**src/rtl/async_fifo_pkg.sv**
```systemverilog
// Shared helpers for the async FIFO pointer controllers (write-side full and read-side empty).
// Gray conversions work on a wide vector; callers size-cast to their own pointer width.
package async_fifo_pkg;

    localparam int FIFO_PTR_WIDTH = 4;
    localparam int GRAY_MAX_W     = 32;

    typedef logic [FIFO_PTR_WIDTH:0] ptr_t;

    function automatic logic [GRAY_MAX_W-1:0] bin2gray(input logic [GRAY_MAX_W-1:0] bin);
        return bin ^ (bin >> 1);
    endfunction

    // Each binary bit is the XOR of all Gray bits at or above it.
    function automatic logic [GRAY_MAX_W-1:0] gray2bin(input logic [GRAY_MAX_W-1:0] gray);
        logic [GRAY_MAX_W-1:0] bin;
        bin[GRAY_MAX_W-1] = gray[GRAY_MAX_W-1];
        for (int i = GRAY_MAX_W - 2; i >= 0; i--) begin
            bin[i] = bin[i+1] ^ gray[i];
        end
        return bin;
    endfunction

endpackage

```
**src/rtl/wptr_full_ctrl.sv**
```systemverilog
// Write-domain pointer and flag controller for the async FIFO: advances the write pointer,
// publishes it in Gray code and derives full/almost_full/level/overflow from the synced read pointer.
module wptr_full_ctrl
    import async_fifo_pkg::*;
#(
    parameter int PTR_WIDTH = FIFO_PTR_WIDTH,
    parameter int AF_MARGIN = 2
) (
    input  logic                 clk,
    input  logic                 rstn,
    input  logic                 w_en,
    input  logic [PTR_WIDTH:0]   rptr_gray_sync,
    input  logic                 ovf_clr,
    output logic                 wr_accept,
    output logic [PTR_WIDTH-1:0] waddr,
    output logic [PTR_WIDTH:0]   wptr_bin,
    output logic [PTR_WIDTH:0]   wptr_gray,
    output logic                 full,
    output logic                 almost_full,
    output logic [PTR_WIDTH:0]   wr_level,
    output logic                 overflow
);

    localparam int PW = PTR_WIDTH + 1;
    localparam logic [PW-1:0] AF_THRESH = PW'((2 ** PTR_WIDTH) - AF_MARGIN);

    logic [PW-1:0] wbin_next;
    logic [PW-1:0] wgray_next;
    logic [PW-1:0] rbin;
    logic [PW-1:0] full_gray;
    logic [PW-1:0] level_next;

    // Acceptance looks only at the registered full flag, keeping rptr_gray_sync off any output path.
    assign wr_accept  = w_en & ~full & rstn;
    assign waddr      = wptr_bin[PTR_WIDTH-1:0];

    assign wbin_next  = wptr_bin + PW'(wr_accept);
    assign wgray_next = PW'(bin2gray(GRAY_MAX_W'(wbin_next)));
    assign rbin       = PW'(gray2bin(GRAY_MAX_W'(rptr_gray_sync)));
    assign level_next = wbin_next - rbin;

    // Full in Gray space: read pointer one lap behind shows up as the top two bits inverted.
    assign full_gray  = {~rptr_gray_sync[PW-1:PW-2], rptr_gray_sync[PW-3:0]};

    always_ff @(posedge clk or negedge rstn) begin
        if (!rstn) begin
            wptr_bin    <= '0;
            wptr_gray   <= '0;
            full        <= 1'b0;
            almost_full <= 1'b0;
            wr_level    <= '0;
            overflow    <= 1'b0;
        end else begin
            wptr_bin    <= wbin_next;
            wptr_gray   <= wgray_next;
            full        <= (wgray_next == full_gray);
            almost_full <= (level_next >= AF_THRESH);
            wr_level    <= level_next;
            overflow    <= (w_en & full) | (overflow & ~ovf_clr);
        end
    end

endmodule
```
**config.mk**
```make
export PLATFORM = asap7
export DESIGN_NAME = wptr_full_ctrl
export DESIGN_NICKNAME = d
export VERILOG_FILES = /design/src/rtl/async_fifo_pkg.sv /design/src/rtl/wptr_full_ctrl.sv
export SDC_FILE = /design/constraint.sdc
export NUM_CORES = 1
export LEC_CHECK = 0
export BUFFER_PORTS_ARGS = -buffer_cell BUFx2_ASAP7_75t_R
export CORE_AREA = 0.5 0.5 7.3 7.5
export CORNER = WC
export CTS_BUF_LIST = BUFx16f_ASAP7_75t_R
export DETAILED_ROUTE_END_ITERATION = 8
export DIE_AREA = 0 0 7.8 8
export GPL_TIMING_DRIVEN = 0
export SLEW_MARGIN = 20
export SYNTH_ARGS = -nofsm -noshare
export SYNTH_HDL_FRONTEND = slang
export SYNTH_SLANG_ARGS = --single-unit
export TNS_END_PERCENT = 10
```
**constraint.sdc**
```tcl
# times in ps, capacitances in fF
create_clock -name clk -period 680 [get_ports clk]
set_input_delay 34 -clock clk [delete_from_list [all_inputs] [get_ports clk]]
set_output_delay 34 -clock clk [all_outputs]
set_load 2 [all_outputs]
```
[Word-level counts from Yosys, hierarchy flattened]
Index checks and enable logic that the tools add are counted.
Operators by class
  add/subtract/negate cells: 2
  multipliers: 0
  div/mod/pow operators: 0
  order comparisons: 1
  eq/ne operators: 1
  shift operators: 0
  mux-type cells: 0
  bitwise operators: 13
  reductions and logical operators: 0
Operators by type and width (count)
  5-bit by 1-bit adder with 5-bit output: 1
  5-bit == test: 1
  5-bit by 4-bit >= comparator with 1-bit output, second input constant: 1
  5-bit subtractor: 1
  5-bit by 4-bit bitwise XOR with 5-bit output: 1
  1-bit AND: 4
  1-bit bitwise XOR: 4
  1-bit NOT: 2
  2-bit NOT: 1
  1-bit OR: 1
Storage, ports and cells
  bits in registers: 18
  bits in latches: 0
  RAM bits: 0
  bits in read-only memories: 0
  input bits: 9
  output and inout port bits: 23
  word-level logic and storage cells: 23
  memories kept: 0

[Longest topological paths before layout]
Gate-level depths: netlist of the first run.
  depth after elaboration: 6
  mapped depth: 10
  mapped depth without buffers: 10

[Least setup slack after synthesis of the first run]
No wires, ideal clock.
  path type: reg-to-reg
  start: register full
  end: register almost_full
  library setup time: 34.5 ps
  data arrival time: 506.0 ps
  required time: 645.5 ps
  path slack: 139.5 ps
  stages on the path, launching flop included: 11
  buffers on the path: 1
  period minus slack after synthesis: 540.5 ps
  cell sequence: DFFASRHQNx1 > NAND3x2 > INVx2 > AND2x2 > OR2x2 > BUFx2 > FAx1 > XNOR2x2 > XNOR2x2 > AND2x2 > AO31x2
Between the ends
  word-level cells in the longest chain between the ends: 6
Ends and longest elaborated chain
  start: declaration: line wptr_full_ctrl.sv:18  | output logic full,
  start signal: assignment: line wptr_full_ctrl.sv:56  | full <= (wgray_next == full_gray);
  1-bit NOT: line wptr_full_ctrl.sv:34  | assign wr_accept = w_en & ~full & rstn;
  1-bit AND (2 in series): line wptr_full_ctrl.sv:34
  via wr_accept: line wptr_full_ctrl.sv:14  | output logic wr_accept,
  5-bit by 1-bit adder with 5-bit output: line wptr_full_ctrl.sv:37  | assign wbin_next = wptr_bin + PW'(wr_accept);
  5-bit subtractor: line wptr_full_ctrl.sv:40  | assign level_next = wbin_next - rbin;
  via level_next[2]: line wptr_full_ctrl.sv:31  | logic [PW-1:0] level_next;
  5-bit by 4-bit >= comparator with 1-bit output: line wptr_full_ctrl.sv:57  | almost_full <= (level_next >= AF_THRESH);
  end signal: assignment: line wptr_full_ctrl.sv:57
  end: declaration: line wptr_full_ctrl.sv:19  | output logic almost_full,
The timed path passes the listed nets, and every way through them passes these cells.

[Worst setup path in the final report of the first run]
  start: register full
  end: register almost_full
Between the ends
  word-level cells in the longest chain between the ends: 6
Ends and longest elaborated chain (line)
  1-bit NOT: wptr_full_ctrl.sv:34
  1-bit AND (2 in series): wptr_full_ctrl.sv:34
  5-bit by 1-bit adder with 5-bit output: wptr_full_ctrl.sv:37
  5-bit subtractor: wptr_full_ctrl.sv:40
  via level_next[2]: wptr_full_ctrl.sv:31
  5-bit by 4-bit >= comparator with 1-bit output: wptr_full_ctrl.sv:57
The timed path passes the listed nets, and every way through them passes these cells.

==> results of run 1 <==
-- stage by stage --
stage / total power (W) / worst slack [ps] / util, % / instances / hold WS (ps)
after floorplan: 0.0001346 / 139.5 / - / 119 / 5.752
after global placement: 0.0001578 / 94.07 / 43.23 / 200 / 60.67
after detailed placement: 0.0001586 / 91.75 / 43.23 / 200 / 61.80
after CTS: 0.0001921 / 114.9 / 45.44 / 204 / 7.196
after global routing: 0.0001977 / 98.54 / 45.44 / 204 / 9.679
final: 0.0001904 / 118.0 / 45.44 / 204 / 5.433
-- logic make-up after synthesis --
logic type / synth area share [%]
other: 0.2863
and+or+nand+nor: 13.07
adders and majority gates: 2.195
DFF: 42.18
buffers and inverters: 9.828
AOI/OAI and AO/OA: 11.26
xor gates and xnor gates: 21.18
-- sequential cells by signal, summed over array words and instances, names as in the netlist --
register / cells
wr_level: 5
full: 1
almost_full: 1
overflow: 1
wptr_bin: 5
wptr_gray: 4
-- how the worst min path moves through the flow --
| stage | slack [ps] | from | to | cells past startpoint |
|---|---|---|---|---|
| 2_1_floorplan | 6 | rstn | almost_full | 0 |
| 3_3_place_gp | 61 | rstn | wptr_bin[4] | 1 |
| 3_5_place_dp | 62 | rstn | wptr_bin[4] | 1 |
| 4_1_cts | 7 | rstn | wptr_bin[4] | 1 |
| 5_1_grt | 10 | rstn | wptr_bin[4] | 1 |
| 6_report | 5 | rstn | wptr_bin[4] | 1 |
-- cell usage after synthesis --
library cell  number  share of area [%]
OAI21x1            2                1.5
DFFASRHQNx1       17                 42
TIEHIx1            1               0.29
AND2x2             8                4.6
OR2x2              2                1.1
AND3x1             2                1.1
XNOR2x1            2                2.3
NAND3x2            1                1.9
OR3x2              1               0.67
INVx2              1               0.38
OA22x2             1               0.95
AO22x1             1               0.86
OR3x1              2                1.1
AO31x2             2                3.1
XOR2x2             3                3.1
XNOR2x2           15                 16
MAJx2              1               0.86
NOR2x1             2                1.1
OA211x2            1               0.76
AOI21x1            1               0.76
BUFx2              6                2.9
INVx1             23                6.6
AND5x1             1               0.76
OA21x2             1               0.67
NAND2x1            1               0.57
FAx1               1                1.3
AO221x1            1               0.95
AO21x1             3                1.7
-- layout make-up --
cell class	count	area [µm²]
well taps	50	1.458
inverters	24	1.064
tie cells	17	0.7436
clock inverters	1	0.04374
repair buffers	31	2.260
clock buffers	3	0.9623
flip-flops and latches	17	6.444
fillers	239	24.86
multi-input cells	55	7.290
plain buffers	6	0.4374
-- report_power, final --
part | leakage (nW) | total (W) | switching [W] | internal (W)
Sequential | 41.7 | 0.0000480 | 0.00000594 | 0.0000421
Combinational | 125 | 0.000109 | 0.0000497 | 0.0000596
Clock | 21.6 | 0.0000330 | 0.00000891 | 0.0000240
-- metal layers --
layer,share of wire [%],up-vias,track usage (%),wire [µm]
M2,37,492,10.46,85
M1,-,388,-,-
M5,4.8,0,2.649,11
M6,0,0,0,0
M4,9.6,18,2.192,22
M3,47,51,9.739,108
M7,0,-,0,0
==> results.py, run 1 <==
metrics = {
    "cts": {
        "cts.repair.resized": 0,
        "cts.sinks": 17,
        "max-clock-path-buffers": 2,
        "cts_tree": "done",
        "path_clk_slew_ps": 13,
        "cts_made_buffers": 3,
        "htree_levels": 1,
        "hold_buffers": 0,
        "clk_latency_ps": 49,
        "cts-root-buf": "BUFx16f",
        "cts_setup_buffers": 0,
    },
    "floorplan": {
        "rows": 25,
        "initial_utilization_pct": 33.54,
        "chipWidth_um": 7.800,
        "io_pins": 32,
        "die_area_um2": 62.40,
        "dieHeight_um": 8,
        "coreArea_um2": 45.56,
    },
    "routing": {
        "drc_errors": 0,
        "drt_iter0_markers": 19,
        "antenna_left": 0,
        "routed_via_density": 4.652,
        "wl_per_cell_um": 1.118,
        "vias": 949,
        "wirelength_um": 228,
        "firstDrtPassIters": 2,
    },
    "sta": {
        "fmax_mhz": 1779,
        "period_needed_ps": 562.0,
        "max-slew-margin-rel_pct": 58.39,
        "period_share_pct": 82.65,
        "worst_pin_slew_ps": 133.2,
        "drv_slew": 0,
        "rsz0062_at_grt": "no",
        "skew_ps": 1.481,
        "setup-violations-final": 0,
        "hold_violations": 0,
        "setup_tns_ps": 0,
    },
    "critical_path": {
        "ff2ff_setup_slack_ps": 118,
        "cp_max_fo": 6,
        "crit_chain": "NAND3x2 > INVx2 > AND2x2 > OR2x2 > BUFx2 > FAx1 > XNOR2x2 > XNOR2x2 > AND2x2 > AO31x2",
        "crit_required_ps": 699,
        "worst_ep_arrival_time_ps": 581,
        "critPathLaunchType": "register",
        "r2r_end": "almost_full",
        "critPathLaunch": "full",
        "cp_slowest_cell": "DFFASRHQNx1",
        "cp_num_buf_inv": 2,
        "crit-reg2reg-launch": "full",
        "setup.worst_path.end": "almost_full",
        "endpoint_kind": "register",
        "cpLargestDelayFamily": "simple AND/OR/NAND/NOR gates",
        "ff2ff_path_depth": 10,
        "path_depth": 10,
        "cp_slowest_stage_delay_ps": 108,
        "crit_type": "reg -> reg",
    },
    "placed_design": {
        "port_buffers": 31,
        "routabilityCongestion": 0.5012,
        "post_dp_cell_area_um2": 19.70,
        "dp_hpwl_um": 190.6,
    },
    "yosys": {
        "ys_ff_latch": 17,
        "synthCells": 103,
        "synth_area_um2": 15.28,
        "yosysWarnings": 1,
        "ys_types": 28,
        "yosysSeqAreaShare_pct": 42.18,
        "avgSynthCellArea_um2": 0.1483,
    },
    "layout": {
        "mostFrequentLayoutCells": "BUFx2, INVx1, DFFASRHQNx1, TIEHIx1, XNOR2x2",
        "fin_nets": 165,
        "drive_above_1_share_pct": 50.00,
        "final_common_cell": "BUFx2",
        "diodes": 0,
        "area_growth_pct": 35.49,
        "final_cell_area_um2": 20.70,
    },
    "global_routing": {
        "gr-total-overflow": 0,
        "grt_pass1_vias": 998,
        "grt.total_usage_pct": 5.095,
        "grt_max_degree": 19,
        "grt_pass1_wl_um": 394,
    },
    "hold_path": {
        "worstHoldPathType": "in -> async",
    },
    "power_and_ir_drop": {
        "power_density_nw_per_um2": 9198,
        "p_leak_nw": 187.8,
        "peakVddDrop_mv": 1.573,
    },
    "flow_run": {
        "maxCapViolCount": 0,
    },
    "run_status": {
        "outcome": "finished, final reports clean",
    },
}
Note: power is estimated with default switching activity, not from simulation.
==> run 2: changes to the inputs <==
==> constraint.sdc (replaced) <==
# times in ps, capacitances in fF
create_clock -name clk -period 470 [get_ports clk]
set_input_delay 23.5 -clock clk [delete_from_list [all_inputs] [get_ports clk]]
set_output_delay 23.5 -clock clk [all_outputs]
set_load 2 [all_outputs]
==> results.py, run 2 (synthesis results as in run 1) <==
metrics = {
    "run_status": {
        "outcome": "finished with violations",
        "violations": "negative setup slack",
    },
    "power_and_ir_drop": {
        "p_leak_nw": 205.0,
        "power_density_nw_per_um2": 13290,
        "seqPwrFrac_pct": 23.8,
        "totalPowerFinal_w": 0.0002885,
        "p_comb_share_pct": 59.6,
        "peakVddDrop_mv": 2.524,
        "clock_power_share_pct": 16.6,
        "switchingPower_w": 0.00009768,
        "p_int_w": 0.0001906,
        "switching_share_pct": 33.86,
    },
    "critical_path": {
        "crit_type": "reg -> reg",
        "endpoint_kind": "register",
        "ff2ff_path_depth": 9,
        "ff2ff_setup_slack_ps": -36,
        "cp_max_fo": 4,
        "crit_chain": "NAND3x2 > INVx3 > XNOR2x2 > AND2x4 > FAx1 > AND3x1 > AO221x1 > XNOR2x1 > AO31x2",
        "crit-reg2reg-launch": "full",
        "r2r_end": "almost_full",
        "worst_ep_arrival_time_ps": 525,
        "cp_slowest_stage_delay_ps": 109,
        "critPathLaunchType": "register",
        "cp_slowest_cell": "DFFASRHQNx1",
        "crit_required_ps": 489,
    },
    "hold_path": {
        "whs_path_depth": 3,
        "min_from": "ovf_clr",
        "worstHoldPathType": "in -> reg",
        "hold_end": "overflow",
    },
    "cts": {
        "cts_tree": "done",
        "max-clock-path-buffers": 2,
        "clk_latency_ps": 49,
        "cts-root-buf": "BUFx16f",
        "htree_levels": 1,
        "path_clk_slew_ps": 13,
        "cts_made_buffers": 3,
        "cts.sinks": 17,
    },
    "flow_run": {
        "maxCapViolCount": 0,
    },
    "routing": {
        "wl_m4_um": 26,
        "vias": 991,
        "drc_errors": 0,
        "firstDrtPassIters": 2,
        "drt_iter0_markers": 7,
        "wl_m3_um": 122,
        "antenna_left": 0,
        "wl_per_cell_um": 1.153,
        "drt-m2-wl_um": 84,
        "routed_via_density": 4.609,
        "wirelength_um": 248,
    },
    "placed_design": {
        "port_buffers": 31,
        "dp_hpwl_um": 191.5,
        "post_dp_cell_area_um2": 19.77,
        "routabilityCongestion": 0.4842,
    },
    "sta": {
        "holdWs_ps": 11.74,
        "setup_slack_ps": -35.88,
        "hold_violations": 0,
        "period_needed_ps": 505.9,
        "worst_pin_slew_ps": 111.6,
        "period_share_pct": 107.6,
        "setup_tns_ps": -65.05,
        "skew_ps": 1.584,
        "drv_slew": 0,
        "rsz0062_at_grt": "yes",
        "fmax_mhz": 1977,
        "max-slew-margin-rel_pct": 65.13,
        "setup-violations-final": 2,
    },
    "global_routing": {
        "grt.total_usage_pct": 5.358,
        "busiest_layer": "M2",
        "grtUsagem4_pct": 1.575,
        "grt_util_m2_pct": 10.99,
        "grt_max_degree": 18,
        "grtUsagem3_pct": 10.69,
        "gr-total-overflow": 0,
        "grt_pass1_wl_um": 408,
        "grt_pass1_vias": 994,
    },
    "floorplan": {
        "coreArea_um2": 45.56,
        "rows": 25,
        "chipWidth_um": 7.800,
        "io_pins": 32,
        "die_area_um2": 62.40,
        "dieHeight_um": 8,
        "initial_utilization_pct": 33.54,
    },
    "layout": {
        "final_common_cell": "BUFx2",
        "fin_nets": 176,
        "fin_util_pct": 47.65,
        "mostFrequentLayoutCells": "BUFx2, INVx1, DFFASRHQNx1, TIEHIx1, XNOR2x2",
        "fillers": 253,
        "top_regs": "wptr_bin x5, wr_level x5, wptr_gray x4",
        "area_growth_pct": 42.08,
        "drive_above_1_share_pct": 53.33,
        "diodes": 0,
        "final_cell_area_um2": 21.71,
    },
}
run 2: changes by cell type in the layout (fill, tap and decap cells not counted), sizes merged:
cell,previous run,this run
BUF,40,51
run 2: worst max path at each step:
| stage | startpoint | end | slack [ps] |
|---|---|---|---|
| 6_report | full | almost_full | -36 |
| 2_1_floorplan | rptr_gray_sync[3] | almost_full | -58 |
| 3_3_place_gp | rptr_gray_sync[3] | almost_full | -103 |
| 3_5_place_dp | rptr_gray_sync[4] | almost_full | -106 |
| 4_1_cts | rptr_gray_sync[3] | almost_full | -41 |
| 5_1_grt | full | almost_full | -51 |
run 2: through the flow:
step           worst slack, ps  instances
5_1_grt                 -50.79        215
2_1_floorplan           -57.93        119
6_report                -35.88        215
3_5_place_dp            -106.3        200
4_1_cts                 -41.42        210
3_3_place_gp            -102.9        200
run 2: metal layers:
metal  part of all wire (%)  up-vias
M1                        -      409
M5                      5.6        0
M3                       49       59
M2                       34      504
M7                        0        -
M6                        0        0
M4                       10       19
run 2: area by class of cell:
| type | count | area, µm² | area share (%) |
|---|---|---|---|
| multi-input cells | 55 | 7.465 | 34.39 |
| flip-flops and latches | 17 | 6.444 | 29.68 |
| repair buffers | 43 | 3.149 | 14.51 |
| well taps | 50 | 1.458 | 6.716 |
| inverters | 24 | 1.079 | 4.970 |
| clock buffers | 3 | 0.9623 | 4.433 |
| tie cells | 17 | 0.7436 | 3.425 |
| plain buffers | 5 | 0.3645 | 1.679 |
| clock inverters | 1 | 0.04374 | 0.2015 |
run 2: repair_timing:
action / CTS / global route
pin swaps: 8 / 10
resized for setup: 2 / 0
endpoints found under the setup margin: 3 / 2
hold buffers: 1 / 0
hold endpoints to repair: 17 / 0
setup buffers: 6 / 5
run 2: power groups by stage:
stage           clock, W  sequential (W)  combinational (W)
2_1_floorplan          0       0.0000693           0.000126
3_3_place_gp           0       0.0000699           0.000159
3_5_place_dp           0       0.0000700           0.000160
4_1_cts        0.0000483       0.0000695           0.000167
5_1_grt        0.0000493       0.0000694           0.000180
6_report       0.0000479       0.0000686           0.000172
run 2: worst max-delay path: cells and delay by family, from the launching register on:
kind	cells	cell delay, ps
adder cells (fa/ha/maj)	1	51
XOR/XNOR	2	83
buffers and inverters	1	19
AO/OA/AOI/OAI	2	84
AND/OR/NAND/NOR	3	127
flip-flops	1	109
==> run 3: changes to the inputs <==
--- a/config.mk
+++ b/config.mk
@@ -6,12 +6,13 @@
 export NUM_CORES = 1
 export LEC_CHECK = 0
 export BUFFER_PORTS_ARGS = -buffer_cell BUFx2_ASAP7_75t_R
-export CORE_AREA = 0.5 0.5 7.3 7.5
+export CORE_AREA = 0.5 0.5 6.8 7
 export CORNER = WC
 export CTS_BUF_LIST = BUFx16f_ASAP7_75t_R
 export DETAILED_ROUTE_END_ITERATION = 8
-export DIE_AREA = 0 0 7.8 8
+export DIE_AREA = 0 0 7.3 7.5
 export GPL_TIMING_DRIVEN = 0
+export PLACE_DENSITY = 0.66
 export SLEW_MARGIN = 20
 export SYNTH_ARGS = -nofsm -noshare
 export SYNTH_HDL_FRONTEND = slang
==> results.py, run 3 (synthesis results as in run 1) <==
metrics = {
    "sta": {
        "hold_violations": 0,
        "skew_ps": 1.782,
        "rsz0062_at_grt": "yes",
        "fmax_mhz": 1963,
        "drv_slew": 0,
        "setup_slack_ps": -39.45,
        "setup-violations-final": 2,
        "period_share_pct": 108.4,
        "max-slew-margin-rel_pct": 64.47,
        "holdWs_ps": 11.71,
        "period_needed_ps": 509.4,
        "worst_pin_slew_ps": 113.7,
    },
    "power_and_ir_drop": {
        "switchingPower_w": 0.00009583,
        "seqPwrFrac_pct": 24.5,
        "p_comb_share_pct": 58.7,
        "switching_share_pct": 33.77,
        "p_int_w": 0.0001877,
        "power_density_nw_per_um2": 13230,
        "totalPowerFinal_w": 0.0002838,
        "clock_power_share_pct": 16.8,
        "p_leak_nw": 203.8,
        "peakVddDrop_mv": 4.335,
    },
    "floorplan": {
        "io_pins": 32,
        "coreArea_um2": 38.56,
        "initial_utilization_pct": 39.62,
        "rows": 23,
        "dieHeight_um": 7.500,
        "die_area_um2": 54.75,
        "chipWidth_um": 7.300,
    },
    "critical_path": {
        "r2r_end": "almost_full",
        "cp_max_fo": 4,
        "critPathLaunchType": "input pin",
        "worst_ep_arrival_time_ps": 526,
        "critPathLaunch": "rptr_gray_sync[3]",
        "crit-reg2reg-launch": "full",
        "ff2ff_path_depth": 9,
        "crit_required_ps": 487,
        "crit_type": "in -> reg",
        "endpoint_kind": "register",
        "ff2ff_setup_slack_ps": -38,
    },
    "layout": {
        "final_common_cell": "BUFx2",
        "final-seq-area_um2": 6.444,
        "mostFrequentLayoutCells": "BUFx2, INVx1, DFFASRHQNx1, TIEHIx1, XNOR2x2",
        "top_regs": "wptr_bin x5, wr_level x5, wptr_gray x4",
        "drive_above_1_share_pct": 53.37,
        "fillers": 201,
        "diodes": 0,
        "multiInputGateArea_um2": 7.480,
        "area_growth_pct": 40.36,
        "fin_nets": 174,
    },
    "routing": {
        "firstDrtPassIters": 2,
        "drt_iter0_markers": 13,
        "wl_per_cell_um": 1.148,
        "vias": 975,
        "drc_errors": 0,
        "antenna_left": 0,
        "routed_via_density": 4.665,
        "wirelength_um": 240,
    },
    "global_routing": {
        "grt_pass1_vias": 1008,
        "grt_max_degree": 18,
        "grt_pass1_wl_um": 409,
        "grt.total_usage_pct": 6.372,
        "gr-total-overflow": 0,
    },
    "flow_run": {
        "maxCapViolCount": 0,
    },
    "hold_path": {
        "hold_end": "overflow",
        "worstHoldPathType": "in -> reg",
        "min_from": "ovf_clr",
        "whs_path_depth": 3,
    },
    "cts": {
        "path_clk_slew_ps": 13,
        "clk_latency_ps": 50,
        "cts_tree": "done",
        "cts.sinks": 17,
        "max-clock-path-buffers": 2,
        "cts_made_buffers": 3,
        "cts-root-buf": "BUFx16f",
        "htree_levels": 1,
    },
    "placed_design": {
        "routabilityCongestion": 0.4718,
        "port_buffers": 31,
        "dp_hpwl_um": 192.4,
    },
    "run_status": {
        "outcome": "finished with violations",
        "violations": "negative setup slack",
    },
}
## run 3: per-stage QoR
| stage | worst slack [ps] | instance area [µm²] | util, % | cells | setup TNS, ps |
|---|---|---|---|---|---|
| floorplan | -57.93 | 16.05 | - | 119 | -79.48 |
| global placement | -102.3 | 19.65 | 50.96 | 196 | -212.4 |
| detailed placement | -103.2 | 19.65 | 50.96 | 196 | -213.8 |
| CTS | -45.05 | 21.16 | 54.86 | 206 | -47.77 |
| global route | -50.95 | 21.45 | 55.61 | 209 | -76.52 |
| finish | -39.45 | 21.45 | 55.61 | 209 | -40.37 |
## run 3: layout make-up
class	instances	share of cell area (%)
tie cells	17	3.467
plain buffers	5	1.700
well taps	46	6.254
inverters	24	5.031
repair buffers	41	13.94
multi-input cells	55	34.87
clock inverters	1	0.2039
flip-flops and latches	17	30.05
clock buffers	3	4.487
## run 3: per-layer routing
layer	share of wire (%)	track usage (%)	vias up	wire length (µm)
M1	-	-	404	-
M7	0	0	-	0
M3	53	13.55	48	127
M5	8.3	4.393	0	20
M6	0	0	0	0
M2	31	10.71	496	75
M4	6.7	2.480	27	16
## run 3: worst max-delay path by stage
| stage | end | slack (ps) | cells past startpoint |
|---|---|---|---|
| after floorplan | almost_full | -58 | 10 |
| after global placement | almost_full | -102 | 11 |
| after detailed placement | almost_full | -103 | 11 |
| after CTS | almost_full | -45 | 9 |
| after global routing | almost_full | -51 | 9 |
| final | almost_full | -39 | 11 |
## run 3: critical path: stages
cell,delay [ps]
BUFx2,24
XNOR2x2,61
XNOR2x2,56
XNOR2x2,60
XOR2x2,45
AND2x4,32
FAx1,51
XNOR2x2,69
XNOR2x2,46
AND2x4,29
AO31x2,29
## run 3: power by group through the flow
stage               combinational [W]  clock (W)  sequential [W]
floorplan                    0.000126          0       0.0000693
global placement             0.000159          0       0.0000698
detailed placement           0.000160          0       0.0000702
CTS                          0.000164  0.0000484       0.0000697
global route                 0.000175  0.0000496       0.0000705
finish                       0.000167  0.0000477       0.0000695
## run 3: timing repair
item                       in CTS  in global routing
pin swaps                       8                  5
cloned                          0                  0
setup endpoints to repair       3                  3
setup buffers                   6                  3
gates resized for setup         1                  2
hold buffers                    1                  0
hold endpoints to repair       17                  0
